## src/rtl/reg_write_arbiter.sv

```systemverilog
// Writeback arbiter: two FIFO-queued sources (A = ALU, B = load return) share one registered
// register-bank write port, and PENDING flags registers with a write in flight. Define RR_ARB_EN
// to make conflicts round-robin; the default build gives B fixed priority over A.
module reg_write_arbiter #(
  parameter int FIFO_DEPTH = 2
) (
  input  logic        CLK,
  input  logic        RST_N,
  input  logic        A_VALID,
  input  logic [4:0]  A_REG,
  input  logic [31:0] A_DATA,
  output logic        A_READY,
  input  logic        B_VALID,
  input  logic [4:0]  B_REG,
  input  logic [31:0] B_DATA,
  output logic        B_READY,
  output logic        REG_WRITE,
  output logic [4:0]  WRITE_REGISTER,
  output logic [31:0] WRITE_DATA,
  output logic [31:0] PENDING
);

  localparam int PTR_W = (FIFO_DEPTH > 1) ? $clog2(FIFO_DEPTH) : 1;
  localparam int CNT_W = PTR_W + 1;
  localparam int N_SRC = 2;

  typedef enum logic {
    SRC_A = 1'b0,
    SRC_B = 1'b1
  } src_e;

  typedef struct packed {
    logic [4:0]  rd;
    logic [31:0] data;
  } entry_t;

  entry_t           mem_q    [N_SRC][FIFO_DEPTH];
  entry_t           mem_d    [N_SRC][FIFO_DEPTH];
  logic [PTR_W-1:0] wr_ptr_q [N_SRC];
  logic [PTR_W-1:0] wr_ptr_d [N_SRC];
  logic [PTR_W-1:0] rd_ptr_q [N_SRC];
  logic [PTR_W-1:0] rd_ptr_d [N_SRC];
  logic [CNT_W-1:0] count_q  [N_SRC];
  logic [CNT_W-1:0] count_d  [N_SRC];

  logic        reg_write_q, reg_write_d;
  logic [4:0]  write_register_q, write_register_d;
  logic [31:0] write_data_q, write_data_d;
  logic [31:0] pending;

  entry_t           in_entry  [N_SRC];
  entry_t           head      [N_SRC];
  logic [PTR_W-1:0] slot_off  [N_SRC][FIFO_DEPTH];
  logic [N_SRC-1:0] in_valid;
  logic [N_SRC-1:0] not_empty;
  logic [N_SRC-1:0] full;
  logic [N_SRC-1:0] push;
  logic [N_SRC-1:0] pop;
  logic             grant_valid;
  src_e             grant_src;
  entry_t           granted;

`ifdef RR_ARB_EN
  src_e rr_q, rr_d;
`endif

  assign in_entry[SRC_A] = '{rd: A_REG, data: A_DATA};
  assign in_entry[SRC_B] = '{rd: B_REG, data: B_DATA};
  assign in_valid        = {B_VALID, A_VALID};

  // Readiness looks only at registered occupancy, so a full queue refuses a push even on a pop edge.
  always_comb begin
    for (int s = 0; s < N_SRC; s++) begin
      not_empty[s] = (count_q[s] != '0);
      full[s]      = (count_q[s] == CNT_W'(FIFO_DEPTH));
      push[s]      = in_valid[s] & ~full[s];
      head[s]      = mem_q[s][rd_ptr_q[s]];
    end
  end

  // NOTE: every signal driven here is given a default before any branch, so no latch is inferred.
  always_comb begin
    grant_valid = |not_empty;
    grant_src   = not_empty[SRC_B] ? SRC_B : SRC_A;
`ifdef RR_ARB_EN
    rr_d = rr_q;
    if (&not_empty) begin
      grant_src = rr_q;
      rr_d      = (rr_q == SRC_A) ? SRC_B : SRC_A;
    end
`endif
    pop = '0;
    if (grant_valid) begin
      pop[grant_src] = 1'b1;
    end
    granted = head[grant_src];
  end

  always_comb begin
    mem_d    = mem_q;
    wr_ptr_d = wr_ptr_q;
    rd_ptr_d = rd_ptr_q;
    count_d  = count_q;
    for (int s = 0; s < N_SRC; s++) begin
      if (push[s]) begin
        mem_d[s][wr_ptr_q[s]] = in_entry[s];
        wr_ptr_d[s]           = wr_ptr_q[s] + PTR_W'(1);
      end
      if (pop[s]) begin
        rd_ptr_d[s] = rd_ptr_q[s] + PTR_W'(1);
      end
      count_d[s] = count_q[s] + CNT_W'(push[s]) - CNT_W'(pop[s]);
    end
  end

  // A popped r0 entry still updates the address/data stage but never raises the strobe.
  always_comb begin
    reg_write_d      = grant_valid & (granted.rd != 5'd0);
    write_register_d = grant_valid ? granted.rd   : write_register_q;
    write_data_d     = grant_valid ? granted.data : write_data_q;
  end

  // A slot is live when its distance from the read pointer is below the occupancy.
  always_comb begin
    pending = '0;
    for (int s = 0; s < N_SRC; s++) begin
      for (int i = 0; i < FIFO_DEPTH; i++) begin
        slot_off[s][i] = PTR_W'(i) - rd_ptr_q[s];
        if ({1'b0, slot_off[s][i]} < count_q[s]) begin
          pending = pending | (32'd1 << mem_q[s][i].rd);
        end
      end
    end
    if (reg_write_q) begin
      pending = pending | (32'd1 << write_register_q);
    end
    pending[0] = 1'b0;
  end

  // NOTE: queue storage is left unreset; occupancy counters alone decide which slots are live.
  always_ff @(posedge CLK) begin
    mem_q <= mem_d;
  end

  // NOTE: state registers use non-blocking assignments so every flop samples pre-edge values.
  always_ff @(posedge CLK or negedge RST_N) begin
    if (!RST_N) begin
      for (int s = 0; s < N_SRC; s++) begin
        wr_ptr_q[s] <= '0;
        rd_ptr_q[s] <= '0;
        count_q[s]  <= '0;
      end
      reg_write_q      <= 1'b0;
      write_register_q <= '0;
      write_data_q     <= '0;
    end else begin
      wr_ptr_q         <= wr_ptr_d;
      rd_ptr_q         <= rd_ptr_d;
      count_q          <= count_d;
      reg_write_q      <= reg_write_d;
      write_register_q <= write_register_d;
      write_data_q     <= write_data_d;
    end
  end

`ifdef RR_ARB_EN
  always_ff @(posedge CLK or negedge RST_N) begin
    if (!RST_N) begin
      rr_q <= SRC_A;
    end else begin
      rr_q <= rr_d;
    end
  end
`endif

  assign A_READY        = ~full[SRC_A];
  assign B_READY        = ~full[SRC_B];
  assign REG_WRITE      = reg_write_q;
  assign WRITE_REGISTER = write_register_q;
  assign WRITE_DATA     = write_data_q;
  assign PENDING        = pending;

endmodule

```

## config.mk

```make
export PLATFORM = ihp-sg13g2
export DESIGN_NAME = reg_write_arbiter
export DESIGN_NICKNAME = d
export VERILOG_FILES = /design/src/rtl/reg_write_arbiter.sv
export SDC_FILE = /design/constraint.sdc
export NUM_CORES = 1
export LEC_CHECK = 0
export ABC_AREA = 0
export BUFFER_PORTS_ARGS = -buffer_cell sg13g2_buf_1
export CAP_MARGIN = 0
export CORE_ASPECT_RATIO = 1.5
export CORE_MARGIN = 25
export CORE_UTILIZATION = 52
export CTS_CLUSTER_DIAMETER = 50
export DETAILED_ROUTE_END_ITERATION = 10
export GPL_TIMING_DRIVEN = 0
export PLACE_DENSITY_LB_ADDON = 0.05
export SYNTH_ARGS = -nofsm -noshare
export SYNTH_HDL_FRONTEND = slang
export SYNTH_SLANG_ARGS = --single-unit
export TNS_END_PERCENT = 10
```

## constraint.sdc

```tcl
create_clock -name CLK -period 1.1 [get_ports CLK]
set_input_delay 0.22 -clock CLK [delete_from_list [all_inputs] [get_ports CLK]]
set_output_delay 0.22 -clock CLK [all_outputs]
set_load 0.1 [all_outputs]
```

==> results of run 1 <==
-- cell families after synthesis --
family          after synthesis
mux                         218
buf+inv                      95
simple gates                239
other cells                   2
flops                       194
compound gates              118
xor+xnor                      4
-- final timing paths --
kind	to
max	PENDING[16]
min	mem_q[72]
max reg2reg	WRITE_DATA[19]
min reg2reg	WRITE_DATA[5]
max in group asynchronous	WRITE_DATA[6]
min in group asynchronous	count_q[3]
-- worst max-delay path, stage by stage, from the launching register on --
cell,delay [ps]
sg13g2_dfrbpq_1,180
sg13g2_buf_8,80
sg13g2_nor2b_1,70
sg13g2_o21ai_1,170
sg13g2_nor2_2,160
sg13g2_a22oi_1,110
sg13g2_nand3_1,170
sg13g2_buf_8,150
-- metal layers --
layer,global-route usage (%),wire length [um],vias up
Metal4,0.5709,2451,8
Metal1,-,-,3932
Metal5,0,21,-
Metal2,25.11,21940,3503
Metal3,14.47,17150,274
-- layout make-up --
cell class / instances / share of cell area, %
flip-flops and latches: 194 / 39.44
multi-input cells: 579 / 31.29
repair buffers: 220 / 13.41
clock buffers: 49 / 6.229
plain buffers: 71 / 4.779
tie cells: 149 / 4.478
inverters: 14 / 0.3306
clock inverters: 2 / 0.04508
-- synth_stat cells (all sizes together) --
| master | instances |
|---|---|
| nor3 | 23 |
| nand2b | 11 |
| nand4 | 2 |
| dfrbpq | 194 |
| buf | 81 |
| and3 | 4 |
| inv | 14 |
| mux2 | 218 |
| xnor2 | 3 |
| nor4 | 5 |
| and2 | 12 |
| nand3 | 44 |
| xor2 | 1 |
| a21oi | 13 |
| tiehi | 1 |
| o21ai | 11 |
| tielo | 1 |
| a22oi | 94 |
| or2 | 2 |
| nor2 | 26 |
| nor2b | 12 |
| nand2 | 98 |
-- metrics by stage --
stage,setup slack (ps),total power (uW)
2_1_floorplan,-516.5,25690
3_3_place_gp,-679.2,28260
3_5_place_dp,-836.6,28730
4_1_cts,-597.2,37120
5_1_grt,-659.9,39440
6_report,-588.5,37930
-- placed cells by master (no fill, tap or decap), types with 18 or more instances in the layout --
cell type and n:
sg13g2_a22oi_1 94, sg13g2_buf_1 125, sg13g2_buf_16 41, sg13g2_buf_2 59, sg13g2_buf_8 102, sg13g2_dfrbpq_1 183
sg13g2_mux2_1 218, sg13g2_nand2_1 84, sg13g2_nand3_1 44, sg13g2_nor3_2 18, sg13g2_tiehi 148
-- state kept, by name (all words and copies together) (netlist names) --
name,cells
count_q,4
WRITE_DATA,32
WRITE_REGISTER,5
wr_ptr_q,2
rd_ptr_q,2
REG_WRITE,1
mem_q,148
-- where the power goes --
group | switching, uW | internal, uW
registers | 1330 | 14300
clock network | 2160 | 4320
logic | 8600 | 7190
total | 12100 | 25800
-- what timing repair did --
| item | CTS | global route |
|---|---|---|
| endpoints found under the hold margin | 0 | 0 |
| setup buffers | 16 | 11 |
| setup endpoints to repair | 244 | 191 |
| resized for setup | 274 | 69 |
| pin swaps | 45 | 30 |
==> results by stage, run 1 <==
Status:
- The flow ran to the end, but the final reports show violations.
- The final reports fail on fanout limit, setup timing.

Setup path:
- Tracing the worst setup path back leads to its startpoint at count_q[2].
- Counting cells, the worst reg-to-reg path comes to 9.
- For the worst setup path, the data arrival time is 1470 ps.
- The startpoint-to-endpoint class of the critical path is flop to output pin.
- In this run the critical register-to-register path is launched from rd_ptr_q[1].
- The slack of the worst reg-to-reg path is -180 ps.
- STA classifies the critical path endpoint as an output pin.
- The worst-path maximum fanout is 8.
- STA puts the critical path data required time at 880 ps.
- The kind of start point of the critical path is a flop.

Timing:
- The number of max-slew violations in the final report was 0.
- The shortest clock period the worst path allows after layout is 1689 ps.
- Across all hold checks on the routed design, the worst slack comes to 33.11 ps.
- Based on the critical path, the design can be clocked at up to 592.2 MHz.
- The final critical path takes up 153.5% of the cycle.
- Setup slack on the critical path of the routed design comes to -588.5 ps.
- Setup repair after global routing could not meet its margin everywhere.
- The tightest slew margin relative to the limit is 82.67%.
- The max-fanout violation count is 1.
- The number of endpoints with negative hold slack in the final report is 0.
- For the pin with the worst max-slew slack, the measured transition is 434.6 ps.
- The largest clock skew in the final design is 4.281 ps.
- Adding up every negative setup slack in the final design gives -24690 ps.
- The final setup violation count is 125.

Clock tree:
- The tree built by TritonCTS fans out to 194 sinks.
- In this run the number of H-tree levels came out at 5.
- The clock latency on the worst-skew pair is 370 ps.
- The hold buffer count at cts is 0.
- The tree is rooted in a sg13g2_buf_8.
- The clock passes through at most 3 buffers.
- TritonCTS built the clock tree.
- After clock tree synthesis, the clock-pin slew on the worst setup and hold paths is 30 ps.
- Buffers inserted during clock tree synthesis total 49.

Die:
- The floorplan die area is 0.05579 mm^2.
- The tap cell count is 0.
- The die boundary height is 277.1 um.
- The die extent in x is 201.4 um.
- The initial cell density of the core is 53.17%.
- The total number of placement rows is 59.
- The I/O pin count is 150.
- The area of the core region is 0.03361 mm^2.

Placement:
- The number of buffer cells added on primary ports is 147.
- Counting tap cells, the placed design contains a total of 1211 instances.
- The global placement routability congestion is 0.5391.
- The area of placed instances is 0.02038 mm^2.
- The detailed placer's ending HPWL is 31.75 mm.

Finish:
- Cells with a size suffix above 1 make up 22.85% of the layout.
- The area of all placed cells without fillers is 0.02415 mm^2.
- The layout-stage area growth over the synthesis result is 35.10%.
- The filler cell count is 1445.
- The combined flip-flop and latch cell area is 0.009524 mm^2.
- The final cell count without fillers is 1278.
- After the last flow step, the layout net total stands at 1356.
- The number of antenna cells inserted is 0.
- The multi-input combinational cells in the finished layout cover a total of 0.007555 mm^2.
- Once layout is complete, the utilization of the core stands at 71.84%.

Logic synthesis:
- After synthesis, the cell types taking the most area are sg13g2_dfrbpq_1 (53%), sg13g2_mux2_1 (22%), sg13g2_a22oi_1 (5.7%).
- The synthesized netlist devotes 7.016% of its cell area to compound gates.
- The synthesized area per cell is 20.54 um^2.
- The synthesized netlist contains 30 unique library cells.
- The cell type contributing the most total cell area after synthesis is sg13g2_dfrbpq_1.
- The fraction of the yosys area taken by sequential cells is 53.18%.
- After synthesis, the largest family of logic cells by area is multiplexers.
- Of the total synthesized cell area, the portion taken by XOR and XNOR cells is 0.3249%.
- The gate count after technology mapping is 870.
- The synthesized design contains 194 register bits.
- Multiplexer cells account for 22.13% of the synthesized area.
- The top cell type by area accounts for 53.18% of the synthesized area.
- For this run, the number of Yosys warnings is 1.
- The post-synthesis cell area is 0.01787 mm^2.
- The synthesized netlist devotes 11.47% of its cell area to simple gates.

GRT:
- The total routing resource utilization after global routing is 9.769%.
- The initial antenna violation count is 0.
- The number of global-route vias before repair is 7943.
- Global routing finished with a remaining overflow of 0.
- The maximum number of pins on one net before global-route repair is 17.
- The global-route wire length before repair is 60.39 mm.

Worst hold path:
- The critical hold path startpoint is B_REG[3].
- The worst hold path belongs to the class primary input to flop.
- The worst hold path passes through 3 cells.

Power and ir drop:
- The worst IR drop on VDD is 18890 uV.
- In this run the power density over the cells is 1571 mW/mm^2.
- In this run the static leakage power is 0.8227 uW.

Detailed routing:
- The DRC violations left is 0.
- The first-pass iteration count of the detailed router is 4.
- The remaining number of nets flagged by the antenna check after routing is 0.
- The DRC violation total after the first TritonRoute iteration is 550.
- The vias after detailed routing is 7717.
- For this block, the routed nets add up to 41.56 mm of wire.
- After detailed routing, the average wire length per cell comes to 32.52 um.
- The average vias per placed instance is 6.038.

Flow run:
- Max-cap violations in this run came to 0.
Note: power is estimated with default switching activity, not from simulation.
==> inputs of run 2 (changes only) <==
--- a/config.mk
+++ b/config.mk
@@ -8,13 +8,13 @@
 export ABC_AREA = 0
 export BUFFER_PORTS_ARGS = -buffer_cell sg13g2_buf_1
 export CAP_MARGIN = 0
-export CORE_ASPECT_RATIO = 1.5
 export CORE_MARGIN = 25
 export CORE_UTILIZATION = 52
 export CTS_CLUSTER_DIAMETER = 50
 export DETAILED_ROUTE_END_ITERATION = 10
 export GPL_TIMING_DRIVEN = 0
 export PLACE_DENSITY_LB_ADDON = 0.05
+export SLEW_MARGIN = 20
 export SYNTH_ARGS = -nofsm -noshare
 export SYNTH_HDL_FRONTEND = slang
 export SYNTH_SLANG_ARGS = --single-unit
==> results by stage, run 2 (synthesis gave the netlist of run 1 again) <==
Status:
- Outcome: complete, but fails checks (unchanged).
- Failing checks: fanout limit, setup timing (unchanged).

Timing:
- The number of max-slew violations in the final report came to 0 (unchanged).
- The maximum frequency from static timing analysis is 600.7 MHz (was 592.2 MHz).
- The largest clock skew in the final design is 5.365 ps (was 4.281 ps).
- The shortest clock period the worst path allows after layout is 1665 ps (was 1689 ps).
- The max-fanout violation count is 1 (unchanged).
- The final setup violation count is 116 (was 125).
- RSZ-0062 raised after global routing: yes (unchanged).
- The setup slack after layout is -564.6 ps (was -588.5 ps).
- The share of the clock period used by the worst path after layout is 151.3% (was 153.5%).
- The pin slew with the least headroom to its limit came to 319.0 ps (was 434.6 ps).
- The tightest slew margin relative to the limit came to 87.28% (was 82.67%).
- The number of endpoints with negative hold slack in the final report is 0 (unchanged).

Power and ir drop:
- The power dissipated by switching net loads is 11930 uW (was 12080 uW).
- The internal power is 25570 uW (was 25850 uW).
- The worst IR drop on VDD is 22130 uV (was 18890 uV).
- The power share of the combinational group is 40.8% (was 41.6%).
- The part of the total power dissipated in sequential elements is 41.9% (was 41.3%).
- The power per unit of standard cell area came to 1572 mW/mm^2 (was 1571 mW/mm^2).
- The leakage power figure came to 0.8278 uW (was 0.8227 uW).
- The switching power share of the total is 31.80% (was 31.86%).
- The clock share of power was 17.3% (was 17.1%).

Clock tree:
- The clock-pin slew on the worst setup and hold paths is 30 ps (about the same).
- The largest buffer count on any clock path is 3 (unchanged).
- The buffer cell driving the clock tree root was sg13g2_buf_8 (unchanged).
- The H-tree depth was 5 (unchanged).
- The number of sinks handled by clock tree synthesis is 194 (unchanged).
- The CTS tree is done (unchanged).
- The clock latency on the worst-skew pair is 370 ps (about the same).
- The number of buffers inserted during clock tree synthesis is 49 (unchanged).
- The hold buffer count at cts is 0 (unchanged).

Finish:
- The area occupied by multi-input gates was 0.007515 mm^2 (was 0.007555 mm^2).
- Most frequent cells in the layout: sg13g2_mux2_1 (218), sg13g2_dfrbpq_1 (182), sg13g2_tiehi (148) (was sg13g2_mux2_1 (218), sg13g2_dfrbpq_1 (183), sg13g2_tiehi (148)).
- The number of flip-flops in the largest register came to 148 (unchanged).
- The register containing the most flip-flops in the final layout is mem_q (unchanged).
- The combined flip-flop and latch cell area is 0.009526 mm^2 (was 0.009524 mm^2).
- The filler cell count is 1444 (was 1445).
- The number of antenna cells inserted is 0 (unchanged).
- The net total in the final layout is 1355 (was 1356).
- The share of post-route cells with drive strength above 1 came to 21.99% (was 22.85%).
- The leading cell type in the layout, fill and taps excluded is sg13g2_mux2_1 (unchanged).
- The final cell count without fillers was 1278 (unchanged).
- The final design utilization came to 71.14% (was 71.84%).
- The layout-stage area growth over the synthesis result is 33.45% (was 35.10%).

Setup path:
- The startpoint-to-endpoint class of the critical path is flop to output pin (unchanged).
- The kind of start point of the critical path is a flop (unchanged).
- The data arrival at the endpoint of the critical path is 1440 ps (was 1470 ps).
- The kind of end point of the critical path is an output pin (unchanged).
- The worst-path maximum fanout was 7 (was 8).
- The required time at the endpoint of the critical path is 880 ps (about the same).

GRT:
- The most utilized layer in the global route result is Metal2 (unchanged).
- The maximum number of pins on one net before global-route repair came to 17 (unchanged).
- The initial antenna violation count is 0 (unchanged).
- The leftover overflow at the end of global routing came to 0 (unchanged).
- The number of global-route vias before repair was 8038 (was 7943).
- The Metal3 track utilization from global routing is 14.95% (was 14.47%).
- The global-route wire length before repair is 59.95 mm (was 60.39 mm).
- The global routing Metal2 resource utilization was 24.26% (was 25.11%).
- The fraction of Metal4 tracks used by global routing is 0.3480% (was 0.5709%).
- The total routing resource utilization after global routing was 9.635% (was 9.769%).

Die:
- The tap cell count came to 0 (unchanged).
- The I/O pin count is 150 (unchanged).
- The initial cell density of the core is 53.31% (was 53.17%).
- The die boundary height was 235.4 um (was 277.1 um).
- The total number of placement rows is 48 (was 59).
- The die extent in x was 235.4 um (was 201.4 um).
- The area of the core region is 0.03353 mm^2 (was 0.03361 mm^2).
- The floorplan die area came to 0.05541 mm^2 (was 0.05579 mm^2).

Detailed routing:
- The first-pass iteration count of the detailed router was 4 (unchanged).
- The average vias per placed instance is 6.032 (was 6.038).
- The remaining number of nets flagged by the antenna check after routing is 0 (unchanged).
- The overall routed net length came to 40.70 mm (was 41.56 mm).
- The vias after detailed routing is 7709 (was 7717).
- The average wire per standard cell is 31.84 um (was 32.52 um).
- The DRC violations left is 0 (unchanged).
- The DRC violation total after the first TritonRoute iteration is 414 (was 550).

Flow run:
- The number of maximum-capacitance constraint violations is 0 (unchanged).

Worst hold path:
- The classification of the worst-slack hold path is primary input to flop (unchanged).

Placement:
- The worst setup slack after placement is -782.1 ps (was -836.6 ps).
- The global placement routability congestion came to 0.5437 (was 0.5391).
- The cell total after placement came to 1211 (unchanged).
- The detailed placer's ending HPWL is 31.02 mm (was 31.75 mm).
- The number of buffer cells added on primary ports is 147 (unchanged).
-- run 2: path summary, 6_finish.rpt --
kind | startpoint | to | slack (ps) | cells after the start
worst min register to register | WRITE_DATA[24] | WRITE_DATA[24] | 290 | 2
min in group asynchronous | RST_N | wr_ptr_q[1] | 310 | 2
worst max register to register | rd_ptr_q[1] | REG_WRITE | -150 | 8
max in group asynchronous | RST_N | WRITE_DATA[3] | 420 | 3
worst min-delay path | B_REG[3] | mem_q[72] | 30 | 3
worst max-delay path | rd_ptr_q[1] | PENDING[30] | -560 | 6
-- run 2: per-stage QoR --
step           total power [uW]  hold slack (ps)  instance area [um^2]  TNS [ps]
2_1_floorplan             25690            281.2                 18980    -48140
3_3_place_gp              28190            274.2                 20040    -47980
3_5_place_dp              28650            277.2                 20380    -91370
4_1_cts                   37250            11.13                 23570    -21380
5_1_grt                   39050            13.88                 23850    -32150
6_report                  37500            32.51                 23850    -21450
-- run 2: critical path, stage by stage, from the launching register on --
cell,delay [ps]
sg13g2_dfrbpq_2,210
sg13g2_a21oi_2,130
sg13g2_nand2b_2,190
sg13g2_nor3_2,200
sg13g2_nand3_1,120
sg13g2_nand3_1,100
sg13g2_buf_8,130
-- run 2: cell type report --
class,count,area share [%]
tie,149,4.534
buffer,68,4.245
inverter,14,0.3271
clock buffer,50,6.337
sequential,194,39.94
multi-input combinational,579,31.51
clock inverter,2,0.04564
timing repair buffer,222,13.07
-- run 2: power by group through the flow --
stage	Sequential (uW)	Clock (uW)	Combinational [uW]
floorplan	17500	0	8230
global placement	15500	0	12700
detailed placement	15600	0	13100
CTS	15600	6550	15100
global route	16000	6850	16200
finish	15700	6500	15300
-- run 2: what timing repair did --
action                                 in CTS  in global routing
pin swaps                                  39                 34
endpoints found under the hold margin       0                  0
setup buffers                              12                 17
setup endpoints to repair                 245                184
gates resized for setup                   287                 32
-- run 2: per-layer routing --
metal	part of all wire, %	vias up	routed length (um)
Metal1	-	3937	-
Metal2	53	3518	21720
Metal3	43	248	17330
Metal4	4.0	6	1632
Metal5	0.054	-	22
==> inputs of run 3 (changes only) <==
--- a/config.mk
+++ b/config.mk
@@ -9,7 +9,7 @@
 export BUFFER_PORTS_ARGS = -buffer_cell sg13g2_buf_1
 export CAP_MARGIN = 0
 export CORE_MARGIN = 25
-export CORE_UTILIZATION = 52
+export CORE_UTILIZATION = 46
 export CTS_CLUSTER_DIAMETER = 50
 export DETAILED_ROUTE_END_ITERATION = 10
 export GPL_TIMING_DRIVEN = 0
==> results by stage, run 3 (synthesis gave the netlist of run 1 again) <==
Status:
- Outcome: complete, but fails checks (unchanged).
- Failing checks: fanout limit, setup timing (unchanged).

Detailed routing:
- The remaining number of nets flagged by the antenna check after routing is 0 (unchanged).
- The vias after detailed routing is 7503 (was 7709).
- The overall routed net length is 41.44 mm (was 40.70 mm).
- The average vias per placed instance is 5.853 (was 6.032).
- The top routing layer in use is Metal4 (was Metal5).
- The Metal4 layer wire length in the routed design is 1.431 mm (was 1.632 mm).
- The DRC violation total after the first TritonRoute iteration is 413 (was 414).
- The Metal3 wirelength from detailed routing came to 18.22 mm (was 17.33 mm).
- The Metal2 wire length is 21.79 mm (was 21.72 mm).
- The average wire per standard cell is 32.32 um (was 31.84 um).
- The first-pass iteration count of the detailed router is 5 (was 4).
- The DRC violations left was 0 (unchanged).

Clock tree:
- The number of sinks handled by clock tree synthesis is 194 (unchanged).
- The buffer cell driving the clock tree root is sg13g2_buf_8 (unchanged).
- The clock-pin slew on the worst setup and hold paths is 30 ps (about the same).
- The H-tree depth is 5 (unchanged).
- The hold buffer count at cts is 0 (unchanged).
- The clock latency on the worst-skew pair came to 370 ps (about the same).
- The largest buffer count on any clock path is 3 (unchanged).
- The CTS tree is done (unchanged).
- The number of buffers inserted during clock tree synthesis is 49 (unchanged).

Die:
- The floorplan die area was 0.06107 mm^2 (was 0.05541 mm^2).
- The die boundary height is 247.1 um (was 235.4 um).
- The die extent in x is 247.1 um (was 235.4 um).
- The initial cell density of the core is 47.23% (was 53.31%).
- The total number of placement rows is 51 (was 48).
- The I/O pin count was 150 (unchanged).
- The tap cell count is 0 (unchanged).
- The area of the core region was 0.03785 mm^2 (was 0.03353 mm^2).

Finish:
- The number of flip-flops in the largest register is 148 (unchanged).
- The share of post-route cells with drive strength above 1 came to 22.07% (was 21.99%).
- The net total in the final layout is 1359 (was 1355).
- The register containing the most flip-flops in the final layout is mem_q (unchanged).
- The layout-stage area growth over the synthesis result is 33.18% (was 33.45%).
- The number of antenna cells inserted is 0 (unchanged).
- Most frequent cells in the layout: sg13g2_mux2_1 (218), sg13g2_dfrbpq_1 (181), sg13g2_tiehi (148) (was sg13g2_mux2_1 (218), sg13g2_dfrbpq_1 (182), sg13g2_tiehi (148)).
- The leading cell type in the layout, fill and taps excluded is sg13g2_mux2_1 (unchanged).
- The area of all placed cells without fillers is 0.02380 mm^2 (was 0.02385 mm^2).

Setup path:
- The depth of the worst register-to-register path came to 9 (was 8).
- The beginning of the critical path is rd_ptr_q[0] (was rd_ptr_q[1]).
- The worst flop-to-flop path startpoint is count_q[0] (was rd_ptr_q[1]).
- The kind of start point of the critical path is a flop (unchanged).
- The data arrival at the endpoint of the critical path was 1440 ps (about the same).
- The worst-path maximum fanout is 5 (was 7).
- The kind of end point of the critical path is an output pin (unchanged).
- The endpoint of the worst-slack reg-to-reg timing path is WRITE_DATA[8] (was REG_WRITE).
- The required time at the endpoint of the critical path is 880 ps (about the same).
- The startpoint-to-endpoint class of the critical path is flop to output pin (unchanged).
- The end of the critical path is PENDING[16] (was PENDING[30]).
- The slack of the worst reg-to-reg path is -200 ps (was -150 ps).

GRT:
- The number of global-route vias before repair is 8087 (was 8038).
- The total routing resource utilization after global routing was 8.828% (was 9.635%).
- The leftover overflow at the end of global routing is 0 (unchanged).
- The maximum number of pins on one net before global-route repair came to 17 (unchanged).
- The global-route wire length before repair is 60.78 mm (was 59.95 mm).
- The initial antenna violation count came to 0 (unchanged).

Flow run:
- The number of maximum-capacitance constraint violations is 0 (unchanged).

Timing:
- The number of endpoints with negative hold slack in the final report is 0 (unchanged).
- RSZ-0062 raised after global routing: yes (unchanged).
- The tightest slew margin relative to the limit was 82.24% (was 87.28%).
- The maximum frequency from static timing analysis came to 604.2 MHz (was 600.7 MHz).
- The setup slack after layout was -555.2 ps (was -564.6 ps).
- The share of the clock period used by the worst path after layout is 150.5% (was 151.3%).
- The largest clock skew in the final design is 6.046 ps (was 5.365 ps).
- The number of max-slew violations in the final report is 0 (unchanged).
- The final setup violation count is 162 (was 116).
- The pin slew with the least headroom to its limit came to 445.2 ps (was 319.0 ps).
- The max-fanout violation count is 1 (unchanged).
- The shortest clock period the worst path allows after layout is 1655 ps (was 1665 ps).

Placement:
- The area of placed instances is 0.02039 mm^2 (was 0.02038 mm^2).
- The global placement routability congestion is 0.5338 (was 0.5437).
- The detailed placer's ending HPWL came to 31.89 mm (was 31.02 mm).
- The number of buffer cells added on primary ports is 147 (unchanged).

Power and ir drop:
- The power per unit of standard cell area is 1569 mW/mm^2 (was 1572 mW/mm^2).
- The power share of the combinational group is 40.5% (was 40.8%).
- The leakage power figure came to 1.078 uW (was 0.8278 uW).
- The part of the total power dissipated in sequential elements is 42.2% (was 41.9%).
- The clock share of power came to 17.3% (about the same).
- The worst IR drop on VDD is 16680 uV (was 22130 uV).
- The internal power is 25480 uW (was 25570 uW).
- The power dissipated by switching net loads is 11870 uW (was 11930 uW).
- The switching power share of the total is 31.78% (was 31.80%).
- The total power is 37350 uW (was 37500 uW).

Worst hold path:
- The classification of the worst-slack hold path is primary input to flop (unchanged).
-- run 3: cell types whose count changed in the layout (fill, tap and decap cells not counted), sizes merged --
cell  delta
buf      +4
-- run 3: layer usage --
layer / vias up / GRT usage (%)
Metal1: 3934 / -
Metal2: 3359 / 21.50
Metal3: 210 / 14.27
Metal4: 0 / 0.3098
Metal5: - / 0
-- run 3: area by class of cell --
class / count / area (um^2)
tie cells: 149 / 1081
flip-flops and latches: 194 / 9527
plain buffers: 68 / 1049
fillers: 1879 / 14040
inverters: 14 / 83.46
multi-input cells: 579 / 7515
clock buffers: 50 / 1511
repair buffers: 226 / 3026
clock inverters: 2 / 10.89
-- run 3: worst min path at each step --
stage                        start        endpoint  slack, ps  cells past startpoint
floorplan              wr_ptr_q[0]     wr_ptr_q[0]        280                      1
global placement    WRITE_DATA[30]  WRITE_DATA[30]        270                      2
detailed placement   WRITE_DATA[8]   WRITE_DATA[8]        280                      2
CTS                     A_DATA[16]       mem_q[90]          8                      2
global route            A_DATA[25]       mem_q[99]          7                      2
finish                    B_REG[3]       mem_q[72]         30                      3
-- run 3: repair_timing --
action | 4_1_cts | 5_1_grt
setup buffers | 14 | 18
resized for setup | 265 | 51
pin swaps | 47 | 31
endpoints found under the setup margin | 243 | 200
-- run 3: worst max-delay path, cell delays in order, from the launching register on --
cell	delay, ps
sg13g2_dfrbpq_2	190
sg13g2_buf_8	80
sg13g2_a21oi_2	90
sg13g2_nand2b_2	170
sg13g2_nor3_2	190
sg13g2_a22oi_1	110
sg13g2_nand3_1	110
sg13g2_buf_8	130
-- run 3: power by group through the flow --
stage	Clock [uW]	Combinational, uW	Sequential (uW)
2_1_floorplan	0	8230	17500
5_1_grt	6870	16000	16000
3_3_place_gp	0	12800	15500
6_report	6480	15100	15700
4_1_cts	6580	15000	15600
3_5_place_dp	0	13100	15600
-- run 3: per-stage QoR --
step                TNS (ps)  instances  setup slack [ps]  utilization, %  hold slack (ps)
floorplan             -48140       1017            -516.5               -            281.2
global placement      -52050       1164            -798.8           52.96            273.6
detailed placement    -94180       1212            -849.2           53.88            277.7
CTS                   -40090       1272            -611.9           61.91            7.789
global route          -39460       1282            -654.2           62.90            6.550
finish                -25520       1282            -555.2           62.90            34.93
